--- src/rtl/tm1637_byte_tx.sv ---
// TM1637 byte transmitter: optional start, eight data bits LSB-first, ACK clock, optional stop.
// One request per byte; completion and the sampled ACK level are reported back to the sequencer.
module tm1637_byte_tx #(
  parameter int unsigned CLK_DIV = 100,
  parameter int unsigned CNT_W   = 16
) (
  input  logic       clk,
  input  logic       rst,
  input  logic       wr_i,
  input  logic [7:0] tx_data_i,
  input  logic       tx_start_i,
  input  logic       tx_stop_i,
  output logic       ready_o,
  output logic       done_o,
  output logic       ack_err_o,
  output logic       tm1637_clk_o,
  output logic       tm1637_dio_oe_o,
  input  logic       tm1637_dio_in_i
);

  localparam logic [CNT_W-1:0] CNT_LAST = CNT_W'(CLK_DIV - 1);

  typedef enum logic [3:0] {
    S_IDLE, S_START0, S_START1, S_BIT_LOW, S_BIT_HIGH,
    S_ACK_LOW, S_ACK_HIGH, S_STOP0, S_STOP1, S_STOP2
  } state_e;

  state_e           state_q, state_d;
  logic [CNT_W-1:0] cnt_q, cnt_d;
  logic [7:0]       data_q, data_d;
  logic [7:0]       mask_q, mask_d;
  logic             stop_q, stop_d;
  logic             in_txn_q, in_txn_d;
  logic             ack_smp_q, ack_smp_d;
  logic             sync1_q, sync2_q;
  logic             scl_q, scl_d;
  logic             oe_q, oe_d;
  logic             ready_q, ready_d;
  logic             done_q, done_d;
  logic             ack_err_q, ack_err_d;
  logic             phase_end;

  always_ff @(posedge clk) begin
    if (rst) begin
      state_q   <= S_IDLE;
      cnt_q     <= '0;
      data_q    <= '0;
      mask_q    <= '0;
      stop_q    <= 1'b0;
      in_txn_q  <= 1'b0;
      ack_smp_q <= 1'b1;
      sync1_q   <= 1'b1;
      sync2_q   <= 1'b1;
      scl_q     <= 1'b1;
      oe_q      <= 1'b0;
      ready_q   <= 1'b1;
      done_q    <= 1'b0;
      ack_err_q <= 1'b0;
    end else begin
      state_q   <= state_d;
      cnt_q     <= cnt_d;
      data_q    <= data_d;
      mask_q    <= mask_d;
      stop_q    <= stop_d;
      in_txn_q  <= in_txn_d;
      ack_smp_q <= ack_smp_d;
      sync1_q   <= tm1637_dio_in_i;
      sync2_q   <= sync1_q;
      scl_q     <= scl_d;
      oe_q      <= oe_d;
      ready_q   <= ready_d;
      done_q    <= done_d;
      ack_err_q <= ack_err_d;
    end
  end

  always_comb begin
    state_d   = state_q;
    cnt_d     = cnt_q;
    data_d    = data_q;
    mask_d    = mask_q;
    stop_d    = stop_q;
    in_txn_d  = in_txn_q;
    ack_smp_d = ack_smp_q;
    ack_err_d = ack_err_q;
    done_d    = 1'b0;
    phase_end = (cnt_q == CNT_LAST);

    // Every bus phase lasts CLK_DIV cycles; the counter restarts on each state change.
    if (state_q != S_IDLE) begin
      cnt_d = phase_end ? '0 : cnt_q + 1'b1;
    end

    case (state_q)
      S_IDLE: begin
        if (wr_i) begin
          data_d  = tx_data_i;
          stop_d  = tx_stop_i;
          mask_d  = 8'h80;
          cnt_d   = '0;
          state_d = (tx_start_i || !in_txn_q) ? S_START0 : S_BIT_LOW;
        end
      end
      S_START0: if (phase_end) state_d = S_START1;
      S_START1: begin
        in_txn_d = 1'b1;
        if (phase_end) state_d = S_BIT_LOW;
      end
      S_BIT_LOW: if (phase_end) state_d = S_BIT_HIGH;
      S_BIT_HIGH: begin
        // data shifts right so bit 0 is always the one on the wire; mask marks the last bit
        if (phase_end) begin
          if (mask_q[0]) begin
            state_d = S_ACK_LOW;
          end else begin
            data_d  = {1'b0, data_q[7:1]};
            mask_d  = {1'b0, mask_q[7:1]};
            state_d = S_BIT_LOW;
          end
        end
      end
      S_ACK_LOW: if (phase_end) state_d = S_ACK_HIGH;
      S_ACK_HIGH: begin
        if (phase_end) begin
          ack_smp_d = sync2_q;
          if (stop_q) begin
            state_d = S_STOP0;
          end else begin
            state_d   = S_IDLE;
            done_d    = 1'b1;
            ack_err_d = sync2_q;
          end
        end
      end
      S_STOP0: if (phase_end) state_d = S_STOP1;
      S_STOP1: if (phase_end) state_d = S_STOP2;
      S_STOP2: begin
        if (phase_end) begin
          in_txn_d  = 1'b0;
          state_d   = S_IDLE;
          done_d    = 1'b1;
          ack_err_d = ack_smp_q;
        end
      end
      default: state_d = S_IDLE;
    endcase

    // Bus levels follow the upcoming state so they register together with it.
    scl_d   = 1'b1;
    oe_d    = 1'b0;
    ready_d = (state_d == S_IDLE);
    case (state_d)
      S_START1:   oe_d = 1'b1;
      S_BIT_LOW: begin
        scl_d = 1'b0;
        oe_d  = ~data_d[0];
      end
      S_BIT_HIGH: oe_d = ~data_d[0];
      S_ACK_LOW:  scl_d = 1'b0;
      S_STOP0: begin
        scl_d = 1'b0;
        oe_d  = 1'b1;
      end
      S_STOP1:    oe_d = 1'b1;
      default: begin
        scl_d = 1'b1;
        oe_d  = 1'b0;
      end
    endcase
  end

  assign ready_o         = ready_q;
  assign done_o          = done_q;
  assign ack_err_o       = ack_err_q;
  assign tm1637_clk_o    = scl_q;
  assign tm1637_dio_oe_o = oe_q;

endmodule

--- config.mk ---
export PLATFORM = ihp-sg13g2
export DESIGN_NAME = tm1637_byte_tx
export DESIGN_NICKNAME = d
export VERILOG_FILES = /design/src/rtl/tm1637_byte_tx.sv
export SDC_FILE = /design/constraint.sdc
export NUM_CORES = 1
export LEC_CHECK = 0
export BUFFER_PORTS_ARGS = -buffer_cell sg13g2_buf_2
export CORE_ASPECT_RATIO = 1.2
export CORE_MARGIN = 18
export CORE_UTILIZATION = 45
export DETAILED_ROUTE_END_ITERATION = 8
export GPL_TIMING_DRIVEN = 0
export PLACE_DENSITY = 0.75
export SLEW_MARGIN = 20
export SYNTH_ARGS = -nofsm -noshare
export SYNTH_HDL_FRONTEND = slang
export SYNTH_SLANG_ARGS = --single-unit
--- constraint.sdc ---
create_clock -name clk -period 4.39 [get_ports clk]
set_clock_uncertainty 0.15 [all_clocks]
set_input_delay 0.6585 -clock clk [delete_from_list [all_inputs] [get_ports clk]]
set_output_delay 0.6585 -clock clk [all_outputs]
set_load 0.01 [all_outputs]
==> results of run 1 <==
==> worst max-delay path, cell delays in order, from the launching register on <==
cell and delay, ps:
sg13g2_dfrbpq_1 240, sg13g2_nand3b_1 130, sg13g2_or4_1 220, sg13g2_buf_2 90, sg13g2_buf_1 150, sg13g2_nor4_2 280
sg13g2_nor2_2 160, sg13g2_a221oi_1 240, sg13g2_nand3_1 130, sg13g2_a221oi_1 190
==> cell families after synthesis <==
group                     Yosys count  synth area share [%]
and+or+nand+nor                   135                  28.4
AOI/OAI and AO/OA                  67                  14.9
DFF                                46                  50.9
buffers and inverters              21                  3.20
muxes                               5                  2.05
xor gates and xnor gates            1                 0.328
other                               1                 0.164
==> placed cells by master, fill, tap and decap left out, types with 9 or more instances in the layout <==
cell	count
sg13g2_a21oi_1	36
sg13g2_a22oi_1	9
sg13g2_buf_1	28
sg13g2_buf_2	18
sg13g2_buf_4	9
sg13g2_dfrbpq_1	46
sg13g2_inv_1	9
sg13g2_nand2_1	32
sg13g2_nand2b_1	10
sg13g2_nand3_1	13
sg13g2_nand3b_1	15
sg13g2_nor2_1	22
sg13g2_nor3_1	10
sg13g2_o21ai_1	14
sg13g2_or2_1	10
sg13g2_tiehi	46
==> where the power goes <==
group          internal, mW  switching [mW]  total [mW]
sequential            0.572         0.00395       0.576
clock                0.0768          0.0922       0.169
combinational        0.0138          0.0279      0.0417
total                 0.662           0.124       0.787
==> per-layer routing <==
metal / GRT usage, % / up-vias / share of wire, %
Metal4: 0 / 0 / 3.0
Metal1: - / 1138 / -
Metal2: 16.4 / 960 / 56
Metal3: 9.12 / 56 / 41
Metal5: 0 / - / 0
==> through the flow <==
| step | instance area, µm² | power, mW | utilization, % | hold WS, ps |
|---|---|---|---|---|
| CTS | 5160 | 0.792 | 54.0 | 144 |
| detailed placement | 5020 | 0.624 | 52.5 | 127 |
| global route | 5160 | 0.816 | 54.0 | 164 |
| finish | 5160 | 0.787 | 54.0 | 140 |
| global placement | 4910 | 0.621 | 51.4 | 119 |
| floorplan | 4750 | 0.608 | - | 116 |
==> worst paths after layout <==
kind | slack (ps) | to | startpoint
setup / recovery | 2260 | tm1637_dio_oe_o | cnt_q[0]
hold / removal | 140 | sync2_q | sync1_q
setup reg to reg | 2260 | tm1637_dio_oe_o | cnt_q[0]
hold reg to reg | 140 | sync2_q | sync1_q
==> final cells by class <==
class                           instances  area (µm²)  area share, %
Buffer                                 14         103           2.01
Clock buffer                            9         131           2.53
Clock inverter                          2        10.9          0.211
Inverter                                7        38.1          0.739
Multi-Input combinational cell        208        2020           39.2
Sequential cell                        46        2250           43.7
Tie cell                               46         334           6.47
Timing Repair Buffer                   32         263           5.10
==> registers in the layout, indices dropped and copies added (netlist names) <==
signal,count
ack_err_o,1
ack_smp_q,1
cnt_q,16
data_q,8
done_o,1
in_txn_q,1
mask_q,8
ready_o,1
state_q,4
stop_q,1
sync1_q,1
sync2_q,1
tm1637_clk_o,1
tm1637_dio_oe_o,1
==> out/summary.md, run 1 <==
The flow ran to the end, and the final reports show no timing, DRC or antenna violations. For this run, the detailed router's first-pass iteration total came to 4. Dividing the detail-routed wire length by the instance count gives 21.4 µm. The setup path with the least slack is of type reg -> reg. For the initial antenna violation count, the log shows 0. For the worst flop-to-flop path, the logic depth is 9.

The layout net count was 378; the count of unresolved DRC violations after routing was 0. The logs give 2260 ps for the least setup slack across all paths after layout and 1 for the total of warnings raised by yosys. Based on the critical path, the design can be clocked at up to 0.470 GHz. The initial utilization of the core area, before any placement, comes to 46.3%. Cell at the root of the clock tree: sg13g2_buf_4.

Once the clock tree was built, the resizer swapped 0 gates to a different size. For the pin count of the biggest net entering global routing, the log shows 9. The finished layout holds 364 standard cells, fillers aside. In this run, distinct cell masters in the synthesized netlist total 29. Sorting the synthesized cells by area gives the leading types as sg13g2_dfrbpq_1 (51%), sg13g2_a21oi_1 (7.4%), sg13g2_nand2_1 (5.2%). The post-synthesis sequential area ratio is 50.9%, and the cell count after synthesis is 276. Setup violations remaining at the end of the flow were counted as 0. The run gives 0.0183 mm² as the die area. After synthesis, the most frequently instantiated cells are sg13g2_dfrbpq_1 (46), sg13g2_a21oi_1 (36), sg13g2_nand2_1 (32). The global routing usage summed across all routing layers was 6.19%. For this run the aggregate overflow at the end of global routing stands at 0.

Cell type contributing the most total cell area after synthesis: sg13g2_dfrbpq_1. The critical path launch point type is a register. The logs give 0 for the number of endpoints with negative hold slack in the final report and 0.00443 mm² for the post-synthesis instance area. After layout, the worst path uses 48.4% of the clock period. The first routing iteration left 137 violations.

The run gives 0 as the post-CTS repair timing setup buffer count. STA puts the critical path data required time at 4320 ps. The detail route stage leaves a number of antenna-violating nets equal to 0. The number of inserted filler cells in the final layout came out at 549. The most common cell in the synthesized netlist is sg13g2_dfrbpq_1.

The number of buffer cells added on primary ports is 17, and the number of well taps is 0. The tools report the number of global-route vias before repair as 2,141. At the pin with the least slew margin, the transition time is 318 ps. The cell leakage power came out at 291 nW.

The routed design uses 236 µm of Metal4 wire. Prior to clock tree synthesis, the placed netlist has a worst setup slack of 2310 ps. The proportion of netlist area held by the largest area contributor works out to 50.9%.

Synthesis inferred 46 register bits. STA classifies the critical path endpoint as a register. In this run the power density over the cells is 153 mW/mm². The clock transition at the registers of the reported paths is 50 ps. The routability-driven placement congestion ratio was 0.454; the core region area was 0.00955 mm².

The clock reaches the later pin of the worst-skew pair after 230 ps. The first global-routing pass estimated 12.8 mm of wire. The average instance in the mapped netlist occupies 16.0 µm².

The run gives 9 as the clock buffer count from CTS. Max capacitance violation total: 0. After detailed routing, the Metal3 layer carries 3.15 mm of wire. The die is 127 µm wide. The class of the tightest hold or removal check is reg -> reg. The routed wire length is 7.78 mm. The die extent in y is 145 µm, and the number of instances in the placed design is 353.

The length of routed wiring on Metal2 was 4.39 mm. The dominant synthesized flop cell is sg13g2_dfrbpq_1. The post-DP HPWL was 5.85 mm; the top-level I/O count was 19. The tools report the number of hold-repair buffers added at the cts stage as 0.

The worst path needs 2130 ps of the cycle, external delays included. The run gives 0 as the final antenna diode count. Data on the critical path arrives at its endpoint at 2050 ps. The H-tree was split into 3 levels.

In this run the deepest clock path goes through 2 buffers. The worst pin sits at a relative slew slack of 87.3%. Final max-slew violation count: 0. Layout overhead on the synthesized area: 16.5%. TritonCTS built the clock tree.

In the final timing run, aggregate negative setup slack is 0 ps. Using the TritonRoute via totals, the vias-per-cell ratio works out to 5.92. The floorplan has 28 rows. Setup repair after global routing left no endpoint under its margin. The number of instances on the worst hold path is 1.

The fraction of final layout cells sized beyond drive strength 1 was 8.52%. The clock net in this run drives a total of 46 sinks. IR analysis of the VDD net gives a maximum drop of 1120 µV. Along the worst path, the maximum fanout reaches 8. The max-fanout violation count is 0, and the total via count after detailed routing is 2,154.
Power figures use the tool's default switching activity.
==> run 2, diff against run 1 <==
==> constraint.sdc (replaced) <==
create_clock -name clk -period 2.1 [get_ports clk]
set_clock_uncertainty 0.15 [all_clocks]
set_input_delay 0.315 -clock clk [delete_from_list [all_inputs] [get_ports clk]]
set_output_delay 0.315 -clock clk [all_outputs]
set_load 0.01 [all_outputs]
==> out/summary.md, run 2 (synthesis gave the netlist of run 1 again) <==
The width of the die was 127 µm (unchanged). The tools report the kind of end point of the critical path as a register (unchanged). The run gives 0 (unchanged) as the max-fanout violation count.

The number of global-route vias before repair was 2,141 (unchanged); the die area was 0.0183 mm² (unchanged). The top-level I/O count is 19 (unchanged), and the layout net count is 383 (was 378). The logs give 0 (unchanged) for the final antenna diode count and 1.65 mW (was 0.787 mW) for the overall power consumption. Setup repair after global routing could not meet its margin everywhere.

The path type of the worst setup path was reg -> reg (unchanged). The fmax was 0.502 GHz (was 0.470 GHz). The worst-skew pair later-pin latency was 230 ps (about the same); the layout overhead on the synthesized area was 17.5% (was 16.5%). The starting utilization of the core area was 46.3% (unchanged); the time the final worst path needs with I/O delays and setup was 1990 ps (was 2130 ps). For the max capacitance violation total, the log shows 0 (unchanged).

The ratio of final minimum period to clock period was 94.8% (was 48.4%); the required time reported for the critical path endpoint was 2030 ps (was 4320 ps). The logs give 4 (unchanged) for the detailed-router iteration count before antenna repair and 1920 ps (was 2050 ps) for the arrival time of data at the critical path endpoint. Total via count after detailed routing: 2,171 (was 2,154). The largest fanout on the critical path is 8 (unchanged). The core region area came out at 0.00955 mm² (unchanged). The mean routed wirelength per cell works out to 21.3 µm (was 21.4 µm). The first-pass GRT wire length came out at 12.8 mm (unchanged).

The number of inserted filler cells in the final layout is 549 (unchanged), and the number of buffer cells added on primary ports is 17 (unchanged). For the number of clock sinks, the log shows 46 (unchanged). Total congestion overflow: 0 (unchanged).

The number of endpoints with negative hold slack in the final report is 0 (unchanged), and the worst-case vdd ir drop is 3180 µV (was 1120 µV). The initial antenna violation count is 0 (unchanged). TritonCTS built the clock tree. Final max-slew violation count: 0 (unchanged). The post-DP HPWL was 5.85 mm (unchanged); the transition at the pin with the smallest max-transition slack was 277 ps (was 318 ps).

The flow ran to the end, and the final reports show no timing, DRC or antenna violations. The tools report the count of final setup violators as 0 (unchanged). The count of unresolved DRC violations after routing was 0 (unchanged). The logs give 7.87 mm (was 7.78 mm) for the routed wire length and 88.9% (was 87.3%) for the worst-case headroom to the max-slew limit.

The run gives 140 (was 137) as the initial detailed-routing violation count. The die extent in y is 145 µm (unchanged). The startpoint of the tightest hold check path was tm1637_dio_in_i (was sync1_q).

The logs give 9 (unchanged) for the clock buffer count from CTS and 9 (unchanged) for the pin count of the biggest net entering global routing. The number of cells traversed by the worst register-to-register path was 9 (unchanged). The tools report the cell at the root of the clock tree as sg13g2_buf_4 (unchanged). Registers with the highest flip-flop counts: cnt_q (16), data_q (8), mask_q (8) (unchanged). The register-to-register setup slack is 110 ps (was 2260 ps). The buffer depth of the longest clock path is 2 (unchanged). The number of flip-flops in the largest register works out to 16 (unchanged). The number of instances on the worst hold path works out to 2 (was 1). The power density over cell area was 317 mW/mm² (was 153 mW/mm²).

The fraction of final layout cells sized beyond drive strength 1 was 8.94% (was 8.52%). Number of vias per cell: 5.88 (was 5.92). The logs give 3 (unchanged) for the total number of H-tree levels and 0 (unchanged) for the number of nets still failing antenna checks after routing.

The global routing usage summed across all routing layers came out at 6.19% (unchanged). The destination of the worst hold path was sync1_q (was sync2_q). The worst hold slack after final layout was 104 ps (was 140 ps). The critical path launch point type is a register (unchanged). Leading cell types in the layout, fill and taps excluded: sg13g2_dfrbpq_1 (46), sg13g2_tiehi (46), sg13g2_a21oi_1 (36), sg13g2_buf_1 (32), sg13g2_nand2_1 (32) (was sg13g2_dfrbpq_1 (46), sg13g2_tiehi (46), sg13g2_a21oi_1 (36), sg13g2_nand2_1 (32), sg13g2_buf_1 (28)). The register area is 0.00225 mm² (unchanged), and the clock transition at the registers of the reported paths is 50 ps (about the same). The class of the tightest hold or removal check is in -> reg (was reg -> reg).

The number of rows created at floorplan came out at 28 (unchanged). Register bank with the most flops: cnt_q (unchanged). Endpoint of the worst-slack reg-to-reg timing path: tm1637_dio_oe_o (unchanged). The origin of the critical flop-to-flop path is cnt_q[0] (unchanged). The number of well taps came out at 0 (unchanged). The cell leakage power was 288 nW (was 291 nW).

The routability-driven placement congestion ratio was 0.454 (unchanged). The multi-input gate area in the final layout is 0.00203 mm² (was 0.00202 mm²).
run 2: area by class of cell:
cell class	count	area share, %
buffer	14	1.99
clock inverter	2	0.209
multi-input combinational	208	39.0
clock buffer	9	2.51
tie	46	6.42
inverter	7	0.733
timing repair buffer	37	5.79
sequential	46	43.4
run 2: timing repair:
item,in CTS,in global routing
hold buffers,0,0
gates resized for setup,0,2
setup endpoints to repair,1,2
hold endpoints to repair,0,0
pin swaps,1,3
setup buffers,0,5
run 2: report_power, final:
part,total (mW),switching [mW],internal (mW)
logic,0.0889,0.0590,0.0299
registers,1.20,0.00821,1.20
clock network,0.354,0.193,0.161
run 2: per-stage QoR:
stage / TNS, ps / util [%] / cells / setup slack (ps) / area (µm²)
floorplan: 0 / - / 321 / 440 / 4750
global placement: 0 / 51.4 / 338 / 156 / 4910
detailed placement: 0 / 52.5 / 353 / 24.4 / 5020
CTS: 0 / 54.0 / 364 / 47.9 / 5160
global route: -35.1 / 54.4 / 369 / -22.3 / 5200
finish: 0 / 54.4 / 369 / 108 / 5200
run 2: layer usage:
layer   wire length, µm  vias up  share of wire [%]  track usage [%]
Metal1                -     1147                  -                -
Metal2             4400      958                 56             16.4
Metal3             3150       63                 40             9.12
Metal4              288        3                3.7                0
Metal5               25        -               0.32                0
run 2: worst max path at each step:
stage,to,slack (ps),cells after the start,from
finish,tm1637_dio_oe_o,110,9,cnt_q[0]
global placement,tm1637_dio_oe_o,160,7,cnt_q[10]
floorplan,tm1637_dio_oe_o,440,8,cnt_q[4]
detailed placement,tm1637_dio_oe_o,20,9,cnt_q[0]
CTS,tm1637_dio_oe_o,50,9,cnt_q[0]
global route,tm1637_dio_oe_o,-20,9,cnt_q[0]
run 2: worst max-delay path: stages, from the launching register on:
cell and delay (ps):
sg13g2_dfrbpq_1 240, sg13g2_nand3b_1 130, sg13g2_or4_1 220, sg13g2_buf_2 90, sg13g2_buf_1 160, sg13g2_nor4_2 220
sg13g2_nor2_2 90, sg13g2_a221oi_1 220, sg13g2_nand3_1 120, sg13g2_a221oi_1 190
==> run 3, diff against run 2 <==
--- a/config.mk
+++ b/config.mk
@@ -12,6 +12,7 @@
 export DETAILED_ROUTE_END_ITERATION = 8
 export GPL_TIMING_DRIVEN = 0
 export PLACE_DENSITY = 0.75
+export RECOVER_POWER = 25
 export SLEW_MARGIN = 20
 export SYNTH_ARGS = -nofsm -noshare
 export SYNTH_HDL_FRONTEND = slang
==> out/summary.md, run 3 (synthesis gave the netlist of run 1 again) <==
For the register-to-register setup slack, the log shows 110 ps (about the same). The routability-driven placement congestion ratio was 0.454 (unchanged); the first-pass GRT wire length was 12.8 mm (unchanged). The worst-case vdd ir drop was 3180 µV (about the same). The run finished with clean final reports. The final setup TNS came out at 0 ps (unchanged).

The kind of end point of the critical path was a register (unchanged). The tools report the worst-skew pair later-pin latency as 230 ps (about the same). Number of flip-flops in the largest register: 16 (unchanged). The path type of the worst setup path was reg -> reg (unchanged). The cell at the root of the clock tree was sg13g2_buf_4 (unchanged).

The time the final worst path needs with I/O delays and setup came out at 1990 ps (about the same). Power density over cell area: 318 mW/mm² (was 317 mW/mm²). Slowest cell on the critical path: sg13g2_dfrbpq_1 (unchanged). The clock buffer count from CTS was 9 (unchanged). The least setup slack across all paths after layout came out at 112 ps (was 108 ps). The run gives 289 nW (was 288 nW) as the cell leakage power. Leading cell types in the layout, fill and taps excluded: sg13g2_dfrbpq_1 (46), sg13g2_tiehi (46), sg13g2_buf_1 (37), sg13g2_a21oi_1 (36), sg13g2_nand2_1 (32) (was sg13g2_dfrbpq_1 (46), sg13g2_tiehi (46), sg13g2_a21oi_1 (36), sg13g2_buf_1 (32), sg13g2_nand2_1 (32)). The layout net count is 383 (unchanged), and the worst-case headroom to the max-slew limit is 89.0% (was 88.9%).

Most numerous cell on the critical path: sg13g2_a221oi_1 (unchanged). The tools report the number of inserted filler cells in the final layout as 549 (unchanged). For the required time reported for the critical path endpoint, the log shows 2030 ps (about the same).

The global routing usage summed across all routing layers came out at 6.19% (unchanged). The tools report the core region area as 0.00955 mm² (unchanged). The tools report the initial antenna violation count as 0 (unchanged). The class of the tightest hold or removal check is in -> reg (unchanged). The post-DP HPWL is 5.85 mm (unchanged), and the fmax is 0.503 GHz (was 0.502 GHz). The worst setup slack before clock tree synthesis is 24.4 ps (unchanged), and the ratio of final minimum period to clock period is 94.7% (was 94.8%). Cell breakdown of the critical path: nand3b_1, or4_1, buf_2, buf_1, nor4_2, nor2_2, a221oi_1, nand3_1, a221oi_1 (unchanged).

The run gives 1920 ps (about the same) as the arrival time of data at the critical path endpoint. The tools report the number of nets still failing antenna checks after routing as 0 (unchanged). The kind of cell adding the most delay to the critical path is simple AND/OR/NAND/NOR gates (unchanged). The total via count after detailed routing came out at 2,148 (was 2,171). The mean routed wirelength per cell came out at 21.4 µm (was 21.3 µm). The fraction of final layout cells sized beyond drive strength 1 came out at 7.59% (was 8.94%). The transition at the pin with the smallest max-transition slack was 275 ps (was 277 ps); the max-fanout violation count was 0 (unchanged).

Registers with the highest flip-flop counts: cnt_q (16), data_q (8), mask_q (8) (unchanged). The number of buffer cells added on primary ports is 17 (unchanged), and the total placed instance area is 0.00502 mm² (unchanged). The delay of the slowest cell on the worst path is 240 ps (about the same).

The tools report the overall power consumption as 1.65 mW (about the same). For the number of global-route vias before repair, the log shows 2,141 (unchanged). The largest fanout on the critical path is 8 (unchanged), and the final max-slew violation count is 0 (unchanged). The die extent in y came out at 145 µm (unchanged). The logs give 46.3% (unchanged) for the starting utilization of the core area and 0 (unchanged) for the total congestion overflow. TritonCTS built the clock tree. The tools report the worst hold slack after final layout as 99.4 ps (was 104 ps). The total number of H-tree levels came out at 3 (unchanged). The width of the die works out to 127 µm (unchanged). The logs give 46 (unchanged) for the number of clock sinks and 2 (unchanged) for the buffer depth of the longest clock path. The number of rows created at floorplan is 28 (unchanged), and the final antenna diode count is 0 (unchanged). The initial detailed-routing violation count was 144 (was 140). Register bank with the most flops: cnt_q (unchanged). The layout overhead on the synthesized area was 17.3% (was 17.5%). Setup repair after global routing could not meet its margin everywhere.

The number of well taps was 0 (unchanged). The number of endpoints with negative hold slack in the final report came out at 0 (unchanged). Routed wire length: 7.88 mm (was 7.87 mm).

The run gives 0 (unchanged) as the count of final setup violators. The count of unresolved DRC violations after routing is 0 (unchanged). The summed area of non-filler cells in the final layout is 0.00519 mm² (was 0.00520 mm²). The run gives 0.00225 mm² (unchanged) as the register area. The clock transition at the registers of the reported paths was 50 ps (about the same). The max capacitance violation total was 0 (unchanged); the multi-input gate area in the final layout was 0.00203 mm² (unchanged).

The detailed-router iteration count before antenna repair was 4 (unchanged). The pin count of the biggest net entering global routing is 9 (unchanged). The top-level I/O count is 19 (unchanged). The critical path launch point type is a register (unchanged).

The number of buffers and inverters on the critical path is 2 (unchanged). The run gives 0.0183 mm² (unchanged) as the die area. The number of vias per cell came out at 5.82 (was 5.88).
==> run 3: changes by cell type in the layout (fill, tap and decap cells not counted) <==
cell | previous run | this run
sg13g2_buf_1 | 32 | 37
sg13g2_buf_2 | 19 | 14
==> run 3: path summary, 6_finish.rpt <==
check / cells after the start / startpoint / end
max reg2reg: 9 / cnt_q[0] / tm1637_dio_oe_o
min: 2 / tm1637_dio_in_i / sync1_q
min reg2reg: 1 / sync1_q / sync2_q
max: 9 / cnt_q[0] / tm1637_dio_oe_o
==> run 3: cell type report <==
class / instances / share of cell area [%]
inverter: 7 / 0.734
sequential: 46 / 43.4
buffer: 14 / 1.99
tie: 46 / 6.43
clock inverter: 2 / 0.210
clock buffer: 9 / 2.52
multi-input combinational: 208 / 39.1
timing repair buffer: 37 / 5.63
==> run 3: through the flow <==
step	util (%)	instances
global route	54.3	369
floorplan	-	321
detailed placement	52.5	353
CTS	54.0	364
global placement	51.4	338
finish	54.3	369
==> run 3: layer usage <==
metal | vias to the layer above | share of wire (%) | wire length [µm] | GRT usage [%]
Metal1 | 1151 | - | - | -
Metal2 | 945 | 56 | 4420 | 16.4
Metal3 | 52 | 40 | 3180 | 9.12
Metal4 | 0 | 3.6 | 281 | 0
Metal5 | - | 0 | 0 | 0
==> run 3: report_power, final <==
part	total [mW]	internal, mW	switching, mW
Clock	0.356	0.161	0.196
Combinational	0.0884	0.0296	0.0588
Sequential	1.20	1.20	0.00819
==> run 3: repair_timing <==
item | 4_1_cts | 5_1_grt
gates resized for setup | 0 | 2
hold buffers | 0 | 0
setup endpoints to repair | 1 | 2
pin swaps | 1 | 3
cloned | 0 | 0
setup buffers | 0 | 5
